## config.mk

```make
export PLATFORM = asap7
export DESIGN_NAME = eth_udp_frame_builder
export DESIGN_NICKNAME = d
export VERILOG_FILES = /design/src/rtl/eth_udp_frame_builder.sv
export SDC_FILE = /design/constraint.sdc
export NUM_CORES = 1
export LEC_CHECK = 0
export BUFFER_PORTS_ARGS = -buffer_cell BUFx4_ASAP7_75t_R
export CAP_MARGIN = 20
export CORE_MARGIN = 1
export CORE_UTILIZATION = 40
export CORNER = BC
export CTS_BUF_LIST = BUFx8_ASAP7_75t_R BUFx16f_ASAP7_75t_R
export DETAILED_ROUTE_END_ITERATION = 10
export GPL_TIMING_DRIVEN = 0
export PLACE_DENSITY_LB_ADDON = 0.3
export SYNTH_ARGS = -nofsm -noshare
export SYNTH_HDL_FRONTEND = slang
export SYNTH_SLANG_ARGS = --single-unit
```

## constraint.sdc

```tcl
# times in ps, capacitances in fF
create_clock -name clk -period 350 [get_ports clk]
set_input_delay 70 -clock clk [delete_from_list [all_inputs] [get_ports clk]]
set_output_delay 70 -clock clk [all_outputs]
set_load 0.5 [all_outputs]
```

## src/rtl/eth_udp_frame_builder.sv

```systemverilog
// Builds one 526-byte Ethernet/IPv4/UDP frame in BRAM, then hands it to the transmitter.
// Optional UDP checksum generation: define ETH_UDP_CSUM_EN.
module eth_udp_frame_builder #(
    parameter logic [47:0] DST_MAC  = 48'hFFFFFFFFFFFF,
    parameter logic [47:0] SRC_MAC  = 48'h020000000002,
    parameter logic [31:0] SRC_IP   = 32'h0A000002,
    parameter logic [31:0] DST_IP   = 32'h0A000001,
    parameter logic [15:0] SRC_PORT = 16'h04D2,
    parameter logic [15:0] DST_PORT = 16'h04D2,
    parameter logic [7:0]  TTL      = 8'h40
) (
    input  logic       clk,
    input  logic       rst_n,
    input  logic [7:0] s_data,
    input  logic       s_valid,
    output logic       s_ready,
    output logic       bram_wr_en,
    output logic [9:0] bram_wr_addr,
    output logic [7:0] bram_wr_data,
    output logic       tx_start,
    input  logic       tx_busy,
    output logic       busy,
    output logic       frame_sent
);

    localparam logic [3:0] S_IDLE  = 4'd0;
    localparam logic [3:0] S_ICSUM = 4'd1;
    localparam logic [3:0] S_IFOLD = 4'd2;
    localparam logic [3:0] S_HDR   = 4'd3;
    localparam logic [3:0] S_PAY   = 4'd4;
`ifdef ETH_UDP_CSUM_EN
    localparam logic [3:0] S_UFOLD = 4'd5;
    localparam logic [3:0] S_UWR   = 4'd6;
`endif
    localparam logic [3:0] S_START = 4'd7;
    localparam logic [3:0] S_WAIT  = 4'd8;

    logic [3:0]  state_q, state_d;
    logic [9:0]  cnt_q, cnt_d;
    logic [15:0] ident_q, ident_d;
    logic [19:0] iacc_q, iacc_d;
    logic [15:0] icsum_q, icsum_d;
    logic        wr_en_q, wr_en_d;
    logic [9:0]  wr_addr_q, wr_addr_d;
    logic [7:0]  wr_data_q, wr_data_d;
    logic        tx_start_q, tx_start_d;
    logic        sent_q, sent_d;
    logic [335:0] hdr_w;

    function automatic logic [15:0] fold24(input logic [23:0] s);
        logic [23:0] t;
        t = {8'h00, s[15:0]} + {16'h0000, s[23:16]};
        t = {8'h00, t[15:0]} + {16'h0000, t[23:16]};
        return t[15:0];
    endfunction

    function automatic logic [15:0] ip_word(input logic [3:0] i,
                                            input logic [15:0] id);
        logic [15:0] w;
        case (i)
            4'd0:    w = 16'h4500;
            4'd1:    w = 16'h0200;
            4'd2:    w = id;
            4'd4:    w = {TTL, 8'h11};
            4'd6:    w = SRC_IP[31:16];
            4'd7:    w = SRC_IP[15:0];
            4'd8:    w = DST_IP[31:16];
            4'd9:    w = DST_IP[15:0];
            default: w = 16'h0000;
        endcase
        return w;
    endfunction

    // UDP checksum field is written as zero here; UWR overwrites it when enabled.
    assign hdr_w = {DST_MAC, SRC_MAC, 16'h0800, 8'h45, 8'h00, 16'h0200,
                    ident_q, 16'h0000, TTL, 8'h11, icsum_q, SRC_IP, DST_IP,
                    SRC_PORT, DST_PORT, 16'h01EC, 16'h0000};

`ifdef ETH_UDP_CSUM_EN
    localparam logic [23:0] UDP_INIT =
        {8'h00, SRC_IP[31:16]} + {8'h00, SRC_IP[15:0]} +
        {8'h00, DST_IP[31:16]} + {8'h00, DST_IP[15:0]} +
        24'h000011 + 24'h0001EC + 24'h0001EC +
        {8'h00, SRC_PORT} + {8'h00, DST_PORT};

    logic [23:0] uacc_q, uacc_d;
    logic [15:0] ucsum_q, ucsum_d;
    logic [15:0] ufold;

    assign ufold = ~fold24(uacc_q);
`endif

    always_comb begin
        state_d    = state_q;
        cnt_d      = cnt_q;
        ident_d    = ident_q;
        iacc_d     = iacc_q;
        icsum_d    = icsum_q;
        wr_en_d    = 1'b0;
        wr_addr_d  = wr_addr_q;
        wr_data_d  = wr_data_q;
        tx_start_d = 1'b0;
        sent_d     = 1'b0;
        s_ready    = 1'b0;
`ifdef ETH_UDP_CSUM_EN
        uacc_d     = uacc_q;
        ucsum_d    = ucsum_q;
`endif
        case (state_q)
            S_IDLE: begin
                if (s_valid) begin
                    state_d = S_ICSUM;
                    cnt_d   = 10'd0;
                    iacc_d  = 20'd0;
`ifdef ETH_UDP_CSUM_EN
                    uacc_d  = UDP_INIT;
`endif
                end
            end
            S_ICSUM: begin
                iacc_d = iacc_q + {4'h0, ip_word(cnt_q[3:0], ident_q)};
                cnt_d  = cnt_q + 10'd1;
                if (cnt_q == 10'd9) begin
                    state_d = S_IFOLD;
                    cnt_d   = 10'd0;
                end
            end
            S_IFOLD: begin
                icsum_d = ~fold24({4'h0, iacc_q});
                state_d = S_HDR;
            end
            S_HDR: begin
                wr_en_d   = 1'b1;
                wr_addr_d = cnt_q;
                wr_data_d = hdr_w[(335 - 8 * int'(cnt_q)) -: 8];
                cnt_d     = cnt_q + 10'd1;
                if (cnt_q == 10'd41) begin
                    state_d = S_PAY;
                    cnt_d   = 10'd0;
                end
            end
            S_PAY: begin
                s_ready = 1'b1;
                if (s_valid) begin
                    wr_en_d   = 1'b1;
                    wr_addr_d = 10'd42 + cnt_q;
                    wr_data_d = s_data;
                    cnt_d     = cnt_q + 10'd1;
`ifdef ETH_UDP_CSUM_EN
                    uacc_d = uacc_q + (cnt_q[0] ? {16'h0000, s_data}
                                                : {8'h00, s_data, 8'h00});
`endif
                    if (cnt_q == 10'd483) begin
                        cnt_d = 10'd0;
`ifdef ETH_UDP_CSUM_EN
                        state_d = S_UFOLD;
`else
                        state_d = S_START;
`endif
                    end
                end
            end
`ifdef ETH_UDP_CSUM_EN
            S_UFOLD: begin
                ucsum_d = (ufold == 16'h0000) ? 16'hFFFF : ufold;
                state_d = S_UWR;
            end
            S_UWR: begin
                wr_en_d   = 1'b1;
                wr_addr_d = 10'd40 + cnt_q;
                wr_data_d = cnt_q[0] ? ucsum_q[7:0] : ucsum_q[15:8];
                cnt_d     = cnt_q + 10'd1;
                // Raise start alongside the final checksum byte.
                if (cnt_q == 10'd1) begin
                    cnt_d      = 10'd0;
                    state_d    = S_START;
                    tx_start_d = ~tx_busy;
                end
            end
`endif
            S_START: begin
                tx_start_d = ~tx_busy;
                if (tx_busy) state_d = S_WAIT;
            end
            S_WAIT: begin
                if (!tx_busy) begin
                    sent_d  = 1'b1;
                    ident_d = ident_q + 16'd1;
                    state_d = S_IDLE;
                end
            end
            default: state_d = S_IDLE;
        endcase
    end

    always_ff @(posedge clk or negedge rst_n) begin
        if (!rst_n) begin
            state_q    <= S_IDLE;
            cnt_q      <= 10'd0;
            ident_q    <= 16'd0;
            iacc_q     <= 20'd0;
            icsum_q    <= 16'd0;
            wr_en_q    <= 1'b0;
            wr_addr_q  <= 10'd0;
            wr_data_q  <= 8'd0;
            tx_start_q <= 1'b0;
            sent_q     <= 1'b0;
        end else begin
            state_q    <= state_d;
            cnt_q      <= cnt_d;
            ident_q    <= ident_d;
            iacc_q     <= iacc_d;
            icsum_q    <= icsum_d;
            wr_en_q    <= wr_en_d;
            wr_addr_q  <= wr_addr_d;
            wr_data_q  <= wr_data_d;
            tx_start_q <= tx_start_d;
            sent_q     <= sent_d;
        end
    end

`ifdef ETH_UDP_CSUM_EN
    always_ff @(posedge clk or negedge rst_n) begin
        if (!rst_n) begin
            uacc_q  <= 24'd0;
            ucsum_q <= 16'd0;
        end else begin
            uacc_q  <= uacc_d;
            ucsum_q <= ucsum_d;
        end
    end
`endif

    assign bram_wr_en   = wr_en_q;
    assign bram_wr_addr = wr_addr_q;
    assign bram_wr_data = wr_data_q;
    assign tx_start     = tx_start_q;
    assign frame_sent   = sent_q;
    assign busy         = (state_q != S_IDLE);

endmodule

```

* Yosys cells after proc, flatten, opt, wreduce, memory -nomap -nowiden
Index checks and enable logic that the tools add are counted.
** Word-level totals
- Logic and storage cells :: 83
- Output and inout port bits :: 23
- Input port bits :: 12
- Register bits after elaboration :: 87
** Cells by class
- Reduce and logical (&&, ||, !) cells :: 12
- $add $sub $neg :: 7
- Shifts and indexed selects :: 1
- Equality and inequality tests :: 23
- Mux-type cells :: 28
- Bitwise gates (word level) :: 2
** Operators with widths (count)
- $shiftx 343x14->8 :: 1
- $pmux 16 s7 :: 1
- $mux 10 :: 6
- $pmux 10 s4 :: 1
- $pmux 20 s2 :: 1
- $mux 4 :: 7
- $pmux 4 s7 :: 1
- $add 20x16->20 :: 1
- $eq 4x3->1 const B :: 5
- $mux 20 :: 1
- $pmux 10 s2 :: 1
- $add 16x4->17 :: 1
- $add 16x1->16 :: 1
- $add 16x1->16 const B :: 1
- $mux 16 :: 1
- $not 16->16 :: 1
- $pmux 8 s2 :: 1
- $ne 2x2->1 const B :: 7
- $sub 9x13->14 const A :: 1
- $eq 4x2->1 const B :: 3
- $eq 4x4->1 const B :: 3
- $add 10x1->10 const B :: 1
- $add 6x10->10 const A :: 1
- $eq 10x4->1 const B :: 1
- other kinds (14) :: 24

* Longest topological paths before layout
Gate-level depths: netlist (run 1).
- Depth in word-level cells :: 6
- Depth in mapped cells :: 16
- Depth with buffers taken out :: 16

* Worst setup path before layout (run 1)
No wires, ideal clock.
- Path kind :: reg-to-reg
- Start point :: reg iacc_q[17]
- End point :: reg icsum_q[2]
- Arrival :: 394.1 ps
- Stages on the path, launching flop included :: 17
- Setup time :: 14.7 ps
- Buffers on the path :: 0
- Path slack :: -58.8 ps
- Period minus slack after synthesis :: 408.8 ps
- Required time :: 335.3 ps
- Path through :: DFFASRHQNx1 INVx1 FAx1 INVx1 FAx1 INVx1 FAx1 OR4x1 OR2x2 OR3x1 OR2x2 OR3x1 OR3x1 OR3x1 OR2x2 XNOR2x2 OA21x2
** Between the ends
- Word-level cells in the longest chain between the ends :: 3
** Ends and longest elaborated chain
- start: declaration :: RTL line 41 : logic [19:0] iacc_q, iacc_d;
- start signal: assignment :: RTL line 212 : iacc_q <= iacc_d;
- $add 16x4->17 :: RTL line 52 : t = {8'h00, s[15:0]} + {16'h0000, s[23:16]};
- $add 16x1->16 :: RTL line 53 : t = {8'h00, t[15:0]} + {16'h0000, t[23:16]};
- $not 16->16 :: RTL line 129 : icsum_d = ~fold24({4'h0, iacc_q});
- end signal: assignment :: RTL line 213 : icsum_q <= icsum_d;
- end: declaration :: RTL line 42 : logic [15:0] icsum_q, icsum_d;
No other way between the ends.
A chain may end at the register's enable or synchronous reset.

* Worst setup path after layout (run 1)
Same ends and word-level chain as after synthesis.

==> results of run 1 <==
-- flip-flops by register name, indices dropped and copies added (netlist names) --
signal,cells
bram_wr_addr,10
bram_wr_data,8
bram_wr_en,1
cnt_q,10
frame_sent,1
iacc_q,20
icsum_q,16
ident_q,16
state_q,4
tx_start,1
-- cell usage after synthesis, types with 3 or more instances --
| cell | instances |
|---|---|
| NAND2x1 | 44 |
| AND4x1 | 5 |
| OR3x1 | 47 |
| AND2x2 | 41 |
| AO32x1 | 3 |
| AND3x1 | 34 |
| OA211x2 | 19 |
| DFFASRHQNx1 | 87 |
| AO221x1 | 6 |
| OR4x1 | 13 |
| XNOR2x2 | 40 |
| BUFx2 | 48 |
| MAJx2 | 12 |
| FAx1 | 4 |
| XOR2x2 | 18 |
| OR2x2 | 25 |
| OA22x2 | 3 |
| AOI21x1 | 22 |
| NOR2x1 | 22 |
| AO21x1 | 63 |
| OAI21x1 | 26 |
| INVx1 | 69 |
| OA21x2 | 26 |
| AOI211x1 | 5 |
| OAI22x1 | 8 |
-- layer usage --
metal	vias up	wire, µm
M5	0	20
M3	351	1020
M2	3966	840
M6	0	0
M7	-	0
M1	2652	-
M4	18	162
-- cell type report --
cell class	instances	area (µm²)
tie	87	3.81
inverter	70	3.11
clock inverter	7	1.27
buffer	48	3.83
clock buffer	9	1.57
sequential	87	33.0
fill	1255	121
multi-input combinational	506	55.2
timing repair buffer	61	5.89
tap	112	3.27
-- kinds of logic (layout without fill, tap and decap cells) --
kind of cell             Yosys count  in the layout
AND/OR/NAND/NOR                  239            239
AO/OA/AOI/OAI                    193            193
buffers and inverters            120            195
flip-flops                        87             87
XOR/XNOR                          58             58
adder cells (fa/ha/maj)           16             16
other                              1             87
-- repair_timing --
item                       in CTS  in global routing
setup endpoints to repair      14                 11
pin swaps                      13                 17
setup buffers                  16                 11
hold buffers                    0                  0
resized for setup              14                  5
-- power groups by stage --
stage | clock, W | combinational, W | sequential, W
finish | 0.000285 | 0.0000371 | 0.000266
floorplan | 0 | 0.0000226 | 0.000271
global placement | 0 | 0.0000362 | 0.000273
global route | 0.000300 | 0.0000398 | 0.000266
CTS | 0.000290 | 0.0000363 | 0.000266
detailed placement | 0 | 0.0000363 | 0.000273
-- final timing paths --
path | depth (start not counted) | slack [ps] | endpoint
worst max-delay path | 16 | -33 | icsum_q[2]
worst min-delay path | 1 | 39 | bram_wr_data[6]
worst max register to register | 16 | -33 | icsum_q[2]
worst min register to register | 1 | 39 | bram_wr_data[6]
max in group asynchronous | 1 | 254 | ident_q[13]
min in group asynchronous | 1 | 49 | bram_wr_en
-- metrics by stage --
stage	total power, W	cells	area (µm²)
floorplan	0.000294	800	98.6
global placement	0.000309	946	105
detailed placement	0.000309	946	105
CTS	0.000593	976	110
global route	0.000606	987	111
finish	0.000588	987	111
==> results.py, run 1 <==
metrics = {
    "status": {
        "status": "finished, violations left",
        "failed_checks": "setup timing",
    },
    "synth": {
        "synth-adder-area-share_pct": 2.52,
        "synth_area_leader_cell": "DFFASRHQNx1",
        "synth-async-reset-ratio_pct": 100,
        "synth_comb_area_leader": "compound AO/OA/AOI/OAI gates",
        "synthFlopType": "DFFASRHQNx1",
        "syn-instance-count": 714,
        "synth_xor_area_share_pct": 9.81,
        "synth.area.top_cells": "DFFASRHQNx1, XNOR2x2, AO21x1",
        "synth_seq_cells": 87,
        "ys_types": 41,
        "yosysWarningCount": 1,
        "synthSimpleGateAreaFrac_pct": 22.7,
        "netlist.area_leader.share_pct": 34.8,
        "synth_compound_area_share_pct": 22.9,
        "synth-seq-area-share_pct": 34.8,
        "avgSynthCellArea_um2": 0.133,
        "syn-cell-area_um2": 94.8,
    },
    "critical_path": {
        "startpoint": "iacc_q[17]",
        "end_kind": "register",
        "critPathArrivalTime_ps": 412,
        "cp_max_fo": 5,
        "path_buf_inv": 3,
        "crit_type": "reg2reg",
        "cp_slowest_stage_delay_ps": 55,
        "timing.rr.start": "iacc_q[17]",
        "cp_cell_sequence": "INVx1 -> FAx1 -> INVx1 -> FAx1 -> INVx1 -> FAx1 -> OR4x1 -> OR2x2 -> OR3x1 -> OR2x2 -> OR3x1 -> OR3x2 -> OR3x1 -> OR2x2 -> XNOR2x2 -> OA21x2",
        "cp_top_family": "simple AND/OR/NAND/NOR gates",
        "cpMaxStageDelayCell": "DFFASRHQNx1",
        "start_kind": "register",
        "cp.required_ps": 379,
    },
    "floorplan": {
        "die-area_um2": 303,
        "die-height_um": 17.4,
        "rows": 56,
        "core_area_um2": 232,
        "start_util_pct": 40.9,
        "io_pins": 35,
        "die_x_um": 17.4,
    },
    "cts": {
        "cts_buffers": 9,
        "clock_latency_ps": 45,
        "cts_num_sinks": 87,
        "clk_pin_slew_ps": 15,
        "cts_buffer_depth": 2,
        "cts_root_buffer": "BUFx8",
        "cts_tree": "done",
        "htreeDepth": 3,
    },
    "global_route": {
        "groute.usage.overall_pct": 8.20,
        "grt_use_m2_pct": 20.2,
        "use_m4_pct": 1.75,
        "grt_pass1_vias": 6160,
        "grt.overflow.total": 0,
        "grt_max_degree": 88,
        "grt_pass1_wl_um": 3190,
        "busiest_layer": "M2",
        "grtUsagem3_pct": 16.7,
    },
    "timing": {
        "period_minus_slack_ps": 383,
        "grt_setup_unrepaired": "yes",
        "fin_crit_sh_pct": 109,
        "fin_tns_setup_ps": -117,
        "drv_slew": 0,
        "setup_viol": 6,
        "tightest_slew_ps": 184,
        "skew_ps": 4.53,
        "fin_ws_ps": -32.6,
        "hold_viol_final": 0,
        "hold_slack_ps": 39.4,
        "max_slew_margin_pct": 42.6,
        "clock.fmax_mhz": 2610,
    },
    "run": {
        "max_cap_violations": 0,
    },
    "placed_design": {
        "gp_congestion": 0.589,
        "dp_slack_ps": -81.9,
        "dp_hpwl_um": 1540,
        "port_buffers": 34,
    },
    "cells_and_area": {
        "final_util_pct": 47.8,
        "area_growth_pct": 17.0,
        "drive_above_1_share_pct": 37.1,
        "antenna_cells": 0,
        "final_nets": 886,
        "final_cell_mix": "DFFASRHQNx1, TIEHIx1, INVx1",
    },
    "power_and_ir_drop": {
        "swShare_pct": 31.3,
        "powerDensity_nw_per_um2": 5300,
        "ir_drop_uv": 2780,
        "p_switching_w": 0.000184,
        "cellLeakagePower_nw": 73.7,
        "share_clk_of_total_power_pct": 48.4,
        "combPwrFrac_pct": 6.3,
        "seq_power_share_pct": 45.3,
        "p_int_w": 0.000404,
    },
    "route": {
        "viasPerCell": 7.08,
        "postRouteWirelength_um": 2040,
        "firstDrtPassIters": 4,
        "ant_nets": 0,
        "vias": 6987,
        "post_drt_wl_per_cell_um": 2.07,
        "drcViolationCount": 0,
        "drtIter0Drc": 119,
    },
    "hold_path": {
        "hold_class": "reg2reg",
        "hp-start": "bram_wr_data[6]",
    },
}
No activity file was read; power rests on OpenSTA's default activity.
==> run 2: changes to the inputs <==
- ABC_AREA: unset -> 1
==> results.py, run 2 <==
metrics = {
    "status": {
        "status": "finished clean",
    },
    "floorplan": {
        "core_area_um2": 255,
        "rows": 59,
        "die-area_um2": 327,
        "die-height_um": 18.1,
        "die_x_um": 18.1,
        "start_util_pct": 40.5,
        "io_pins": 35,
    },
    "synth": {
        "synth_area_leader_cell": "DFFASRHQNx1",
        "syn-instance-count": 816,
        "syn-cell-area_um2": 103,
        "synth.area.top_cells": "DFFASRHQNx1, NOR2x1, OAI21x1",
        "synth-async-reset-ratio_pct": 100,
        "netlist.area_leader.share_pct": 31.9,
        "synthFlopType": "DFFASRHQNx1",
        "synth_seq_cells": 87,
        "synth-seq-area-share_pct": 31.9,
        "synth.most_common_cell": "INVx1",
        "netlist_top_cells_count": "INVx1, NOR2x1, DFFASRHQNx1",
        "yosysWarningCount": 1,
        "ys_types": 46,
        "avgSynthCellArea_um2": 0.127,
    },
    "cells_and_area": {
        "drive_above_1_share_pct": 24.3,
        "largest-register": "iacc_q",
        "layout_commonest_cell": "INVx1",
        "final_cell_mix": "INVx1, NOR2x1, DFFASRHQNx1, TIEHIx1, OAI21x1",
        "final_nets": 977,
        "reg_top3": "iacc_q: 20 flops, icsum_q: 16 flops, ident_q: 16 flops",
        "largest_reg_flops": 20,
        "final_cell_count_no_fill": 1084,
        "antenna_cells": 0,
        "area_growth_pct": 14.0,
    },
    "cts": {
        "cts_buffers": 9,
        "cts_tree": "done",
        "cts_num_sinks": 87,
        "cts_buffer_depth": 2,
        "clk_pin_slew_ps": 19,
        "cts_root_buffer": "BUFx8",
        "clock_latency_ps": 43,
        "hold_buffers": 0,
        "htreeDepth": 3,
    },
    "critical_path": {
        "start_kind": "register",
        "crit_type": "reg2reg",
        "crit_top_cell": "NOR2x1",
        "timing.rr.start": "iacc_q[0]",
        "cpMaxStageDelayCell": "DFFASRHQNx1",
        "end_kind": "register",
        "cp.required_ps": 378,
        "cp_max_fo": 2,
        "cp_cell_sequence": "NOR2x1 -> FAx1 -> INVx1 -> FAx1 -> INVx1 -> FAx1 -> NOR2x1 -> AND2x4 -> NAND2x2 -> NOR2x1 -> AND3x1 -> NAND2x1 -> NOR2x1 -> NAND2x1 -> NOR2x1 -> NAND2x1 -> XOR2x2 -> AO21x1",
        "reg2reg_depth": 18,
        "critPathArrivalTime_ps": 369,
        "r2r_slack_ps": 9,
        "cp_slowest_stage_delay_ps": 46,
        "r2r-end": "icsum_q[15]",
    },
    "route": {
        "drtIter0Drc": 126,
        "ant_nets": 0,
        "drcViolationCount": 0,
        "wl_m4_um": 131,
        "viasPerCell": 6.68,
        "wl_m3_um": 1070,
        "m2_length_um": 901,
        "vias": 7239,
        "firstDrtPassIters": 3,
        "post_drt_wl_per_cell_um": 1.97,
        "postRouteWirelength_um": 2130,
    },
    "timing": {
        "hold_slack_ps": 39.0,
        "setup_viol": 0,
        "clock.fmax_mhz": 2930,
        "hold_viol_final": 0,
        "skew_ps": 3.58,
        "max_slew_margin_pct": 36.0,
        "grt_setup_unrepaired": "yes",
        "period_minus_slack_ps": 341,
        "drv_slew": 0,
        "fin_crit_sh_pct": 97.5,
        "fin_tns_setup_ps": 0,
        "tightest_slew_ps": 205,
    },
    "placed_design": {
        "gp_congestion": 0.602,
        "dp_cells": 1054,
        "port_buffers": 34,
        "dp_hpwl_um": 1680,
    },
    "power_and_ir_drop": {
        "cellLeakagePower_nw": 67.6,
        "ir_drop_uv": 7360,
        "powerDensity_nw_per_um2": 21700,
    },
    "hold_path": {
        "hp-start": "bram_wr_addr[4]",
        "hold_depth": 1,
        "hold_class": "reg2reg",
        "hold_end": "bram_wr_addr[4]",
    },
    "global_route": {
        "grt_max_degree": 88,
        "grt_pass1_wl_um": 3340,
        "grt_pass1_vias": 6436,
        "groute.usage.overall_pct": 8.04,
        "grt.overflow.total": 0,
    },
    "run": {
        "max_cap_violations": 0,
    },
}
run 2: cell type report:
type | instances | area, µm²
Tie cell | 87 | 3.81
Clock buffer | 10 | 1.75
Clock inverter | 6 | 0.729
Sequential cell | 87 | 33.0
Buffer | 26 | 2.64
Inverter | 130 | 5.88
Fill cell | 1350 | 137
Timing Repair Buffer | 49 | 4.78
Tap cell | 118 | 3.44
Multi-Input combinational cell | 571 | 62.0
run 2: kinds of logic after synthesis:
logic type / count (synthesis) / share of synthesized area, %
xor+xnor: 52 / 8.11
simple gates: 277 / 25.5
fa+ha+maj: 6 / 1.04
buf+inv: 157 / 8.27
flops: 87 / 31.9
compound gates: 236 / 25.1
other cells: 1 / 0.0423
run 2: stage by stage:
step           utilization (%)  worst slack (ps)  instance area [µm²]  power (W)
2_1_floorplan                -             -1.44                  107    0.00203
3_3_place_gp              44.7             -16.8                  114    0.00226
3_5_place_dp              44.7             -18.8                  114    0.00227
4_1_cts                   46.1              1.66                  118    0.00257
5_1_grt                   46.2             -5.94                  118    0.00265
6_report                  46.2              8.79                  118    0.00256
run 2: worst max-delay path: cells and delay by family (launching register included):
kind | cells | cell delay [ps]
AOI/OAI and AO/OA | 1 | 13
xor gates and xnor gates | 1 | 29
adders and majority gates | 3 | 59
buffers and inverters | 2 | 26
DFF | 1 | 46
and+or+nand+nor | 11 | 152
run 2: power by group:
| part | internal [W] | total, W | switching (W) | leakage [nW] |
|---|---|---|---|---|
| registers | 0.000493 | 0.000606 | 0.000113 | 9.68 |
| clock network | 0.000140 | 0.000292 | 0.000152 | 1.91 |
| logic | 0.000713 | 0.00166 | 0.000947 | 56.0 |
run 2: timing repair:
item | 4_1_cts | 5_1_grt
endpoints found under the hold margin | 0 | 0
setup endpoints to repair | 3 | 4
pin swaps | 6 | 9
resized for setup | 3 | 1
setup buffers | 10 | 5
run 2: metal layers:
| layer | track usage, % | up-vias | share of wire [%] |
|---|---|---|---|
| M7 | 0 | - | 0 |
| M6 | 0 | 0 | 0 |
| M5 | 1.84 | 0 | 1.6 |
| M4 | 0.988 | 26 | 6.1 |
| M3 | 16.4 | 274 | 50 |
| M2 | 20.0 | 4111 | 42 |
| M1 | - | 2828 | - |
run 2: how the worst max path moves through the flow:
stage / start / endpoint / slack, ps / cells past startpoint
4_1_cts: iacc_q[16] / icsum_q[15] / 2 / 19
5_1_grt: iacc_q[16] / icsum_q[15] / -6 / 18
6_report: iacc_q[0] / icsum_q[15] / 9 / 18
3_3_place_gp: iacc_q[16] / icsum_q[15] / -17 / 19
3_5_place_dp: iacc_q[16] / icsum_q[15] / -19 / 19
2_1_floorplan: iacc_q[16] / icsum_q[15] / -1 / 19
==> run 3: changes to the inputs <==
- GPL_TIMING_DRIVEN: 0 -> unset
==> results.py, run 3 (synthesis gave the netlist of run 2 again) <==
metrics = {
    "critical_path": {
        "cp_cell_sequence": "NOR2x1 -> FAx1 -> INVx1 -> FAx1 -> INVx1 -> FAx1 -> NOR2x1 -> AND2x4 -> NAND2x2 -> NOR2x1 -> AND3x1 -> NAND2x1 -> NOR2x1 -> NAND2x1 -> NOR2x1 -> NAND2x1 -> XOR2x2 -> AO21x1",
        "crit_top_cell": "NOR2x1",
        "crit_type": "reg2reg",
        "critPathArrivalTime_ps": 373,
        "path_buf_inv": 2,
        "end_kind": "register",
        "reg2reg_depth": 18,
        "cpMaxStageDelayCell": "DFFASRHQNx1",
        "cp.depth": 18,
        "cp_top_family": "simple AND/OR/NAND/NOR gates",
        "cp_max_fo": 3,
        "start_kind": "register",
        "cp.required_ps": 378,
        "cp_slowest_stage_delay_ps": 44,
    },
    "placed_design": {
        "gp_congestion": 0.593,
        "dp_hpwl_um": 1670,
        "port_buffers": 34,
        "dp_slack_ps": 2.80,
    },
    "route": {
        "vias": 7234,
        "viasPerCell": 6.75,
        "postRouteWirelength_um": 2120,
        "post_drt_wl_per_cell_um": 1.98,
        "drtIter0Drc": 108,
        "ant_nets": 0,
        "firstDrtPassIters": 4,
        "drcViolationCount": 0,
    },
    "cells_and_area": {
        "multi_input_area_um2": 62.0,
        "final_util_pct": 45.5,
        "largest_reg_flops": 20,
        "reg_top3": "iacc_q: 20 flops, icsum_q: 16 flops, ident_q: 16 flops",
        "nFillCells": 1326,
        "drive_above_1_share_pct": 23.1,
        "area_growth_pct": 12.4,
        "final_nets": 965,
        "layout_commonest_cell": "INVx1",
        "largest-register": "iacc_q",
        "seqCellArea_um2": 33.0,
        "antenna_cells": 0,
        "final_cell_mix": "INVx1, NOR2x1, DFFASRHQNx1, TIEHIx1, OAI21x1",
    },
    "floorplan": {
        "die-area_um2": 327,
        "die_x_um": 18.1,
        "core_area_um2": 255,
        "die-height_um": 18.1,
        "io_pins": 35,
        "rows": 59,
        "start_util_pct": 40.5,
    },
    "power_and_ir_drop": {
        "seq_power_share_pct": 24.6,
        "power_w": 0.00252,
        "powerDensity_nw_per_um2": 21600,
        "ir_drop_uv": 6110,
        "p_switching_w": 0.00119,
        "combPwrFrac_pct": 64.1,
        "share_clk_of_total_power_pct": 11.3,
        "p_int_w": 0.00133,
        "swShare_pct": 47.1,
        "cellLeakagePower_nw": 65.6,
    },
    "timing": {
        "fin_ws_ps": 5.37,
        "grt_setup_unrepaired": "yes",
        "skew_ps": 3.58,
        "tightest_slew_ps": 246,
        "max_slew_margin_pct": 23.2,
        "fin_crit_sh_pct": 98.5,
        "period_minus_slack_ps": 345,
        "drv_slew": 0,
        "hold_viol_final": 0,
        "clock.fmax_mhz": 2900,
        "setup_viol": 0,
        "fin_tns_setup_ps": 0,
    },
    "global_route": {
        "grt_pass1_vias": 6374,
        "groute.usage.overall_pct": 7.95,
        "grt_pass1_wl_um": 3320,
        "grt_use_m2_pct": 19.7,
        "use_m4_pct": 1.39,
        "busiest_layer": "M2",
        "grt_max_degree": 88,
        "grtUsagem3_pct": 16.3,
        "grt.overflow.total": 0,
    },
    "cts": {
        "htreeDepth": 3,
        "clk_pin_slew_ps": 15,
        "cts_tree": "done",
        "cts_num_sinks": 87,
        "cts_buffers": 9,
        "cts_root_buffer": "BUFx8",
        "hold_buffers": 0,
        "clock_latency_ps": 43,
        "cts_buffer_depth": 2,
    },
    "hold_path": {
        "hold_class": "reg2reg",
        "hold_depth": 1,
    },
    "status": {
        "status": "finished clean",
    },
    "run": {
        "max_cap_violations": 0,
    },
}
run 3: changes by cell type in the layout (fill, tap and decap cells not counted), sizes merged:
cell	before	now
BUF	85	74
CKINVDC	1	0
run 3: metal layers:
metal	vias up	share of wire [%]	routed length, µm
M1	2805	-	-
M2	4117	41	869
M3	287	51	1080
M4	25	6.7	143
M5	0	1.2	26
M6	0	0	0
M7	-	0	0
run 3: worst paths after layout:
check                                  endpoint  slack [ps]       start
min in group asynchronous            iacc_q[11]          44       rst_n
max in group asynchronous       bram_wr_addr[4]         235       rst_n
worst min-delay path                 iacc_q[18]          39  iacc_q[18]
worst max-delay path                icsum_q[15]           5  iacc_q[16]
worst max register to register      icsum_q[15]           5  iacc_q[16]
worst min register to register       iacc_q[18]          39  iacc_q[18]
run 3: final cells by class:
cell class / count / area share [%]
clock inverter: 5 / 0.251
inverter: 130 / 5.04
sequential: 87 / 28.3
tie: 87 / 3.27
clock buffer: 11 / 1.65
timing repair buffer: 63 / 5.16
multi-input combinational: 571 / 53.3
tap: 118 / 2.96
run 3: timing repair:
action	4_1_cts	5_1_grt
resized for setup	0	2
setup endpoints to repair	0	2
endpoints found under the hold margin	0	0
setup buffers	0	6
run 3: stage by stage:
stage	area, µm²	hold WS, ps	instances
global placement	113	38.8	1050
floorplan	107	37.9	902
finish	116	39.4	1072
detailed placement	113	39.3	1050
global route	116	40.8	1072
CTS	116	39.8	1066
run 3: power by group through the flow:
stage	sequential (W)	combinational (W)	clock [W]
2_1_floorplan	0.000599	0.00143	0
3_3_place_gp	0.000625	0.00161	0
6_report	0.000618	0.00162	0.000284
3_5_place_dp	0.000626	0.00161	0
5_1_grt	0.000626	0.00169	0.000299
4_1_cts	0.000618	0.00162	0.000289
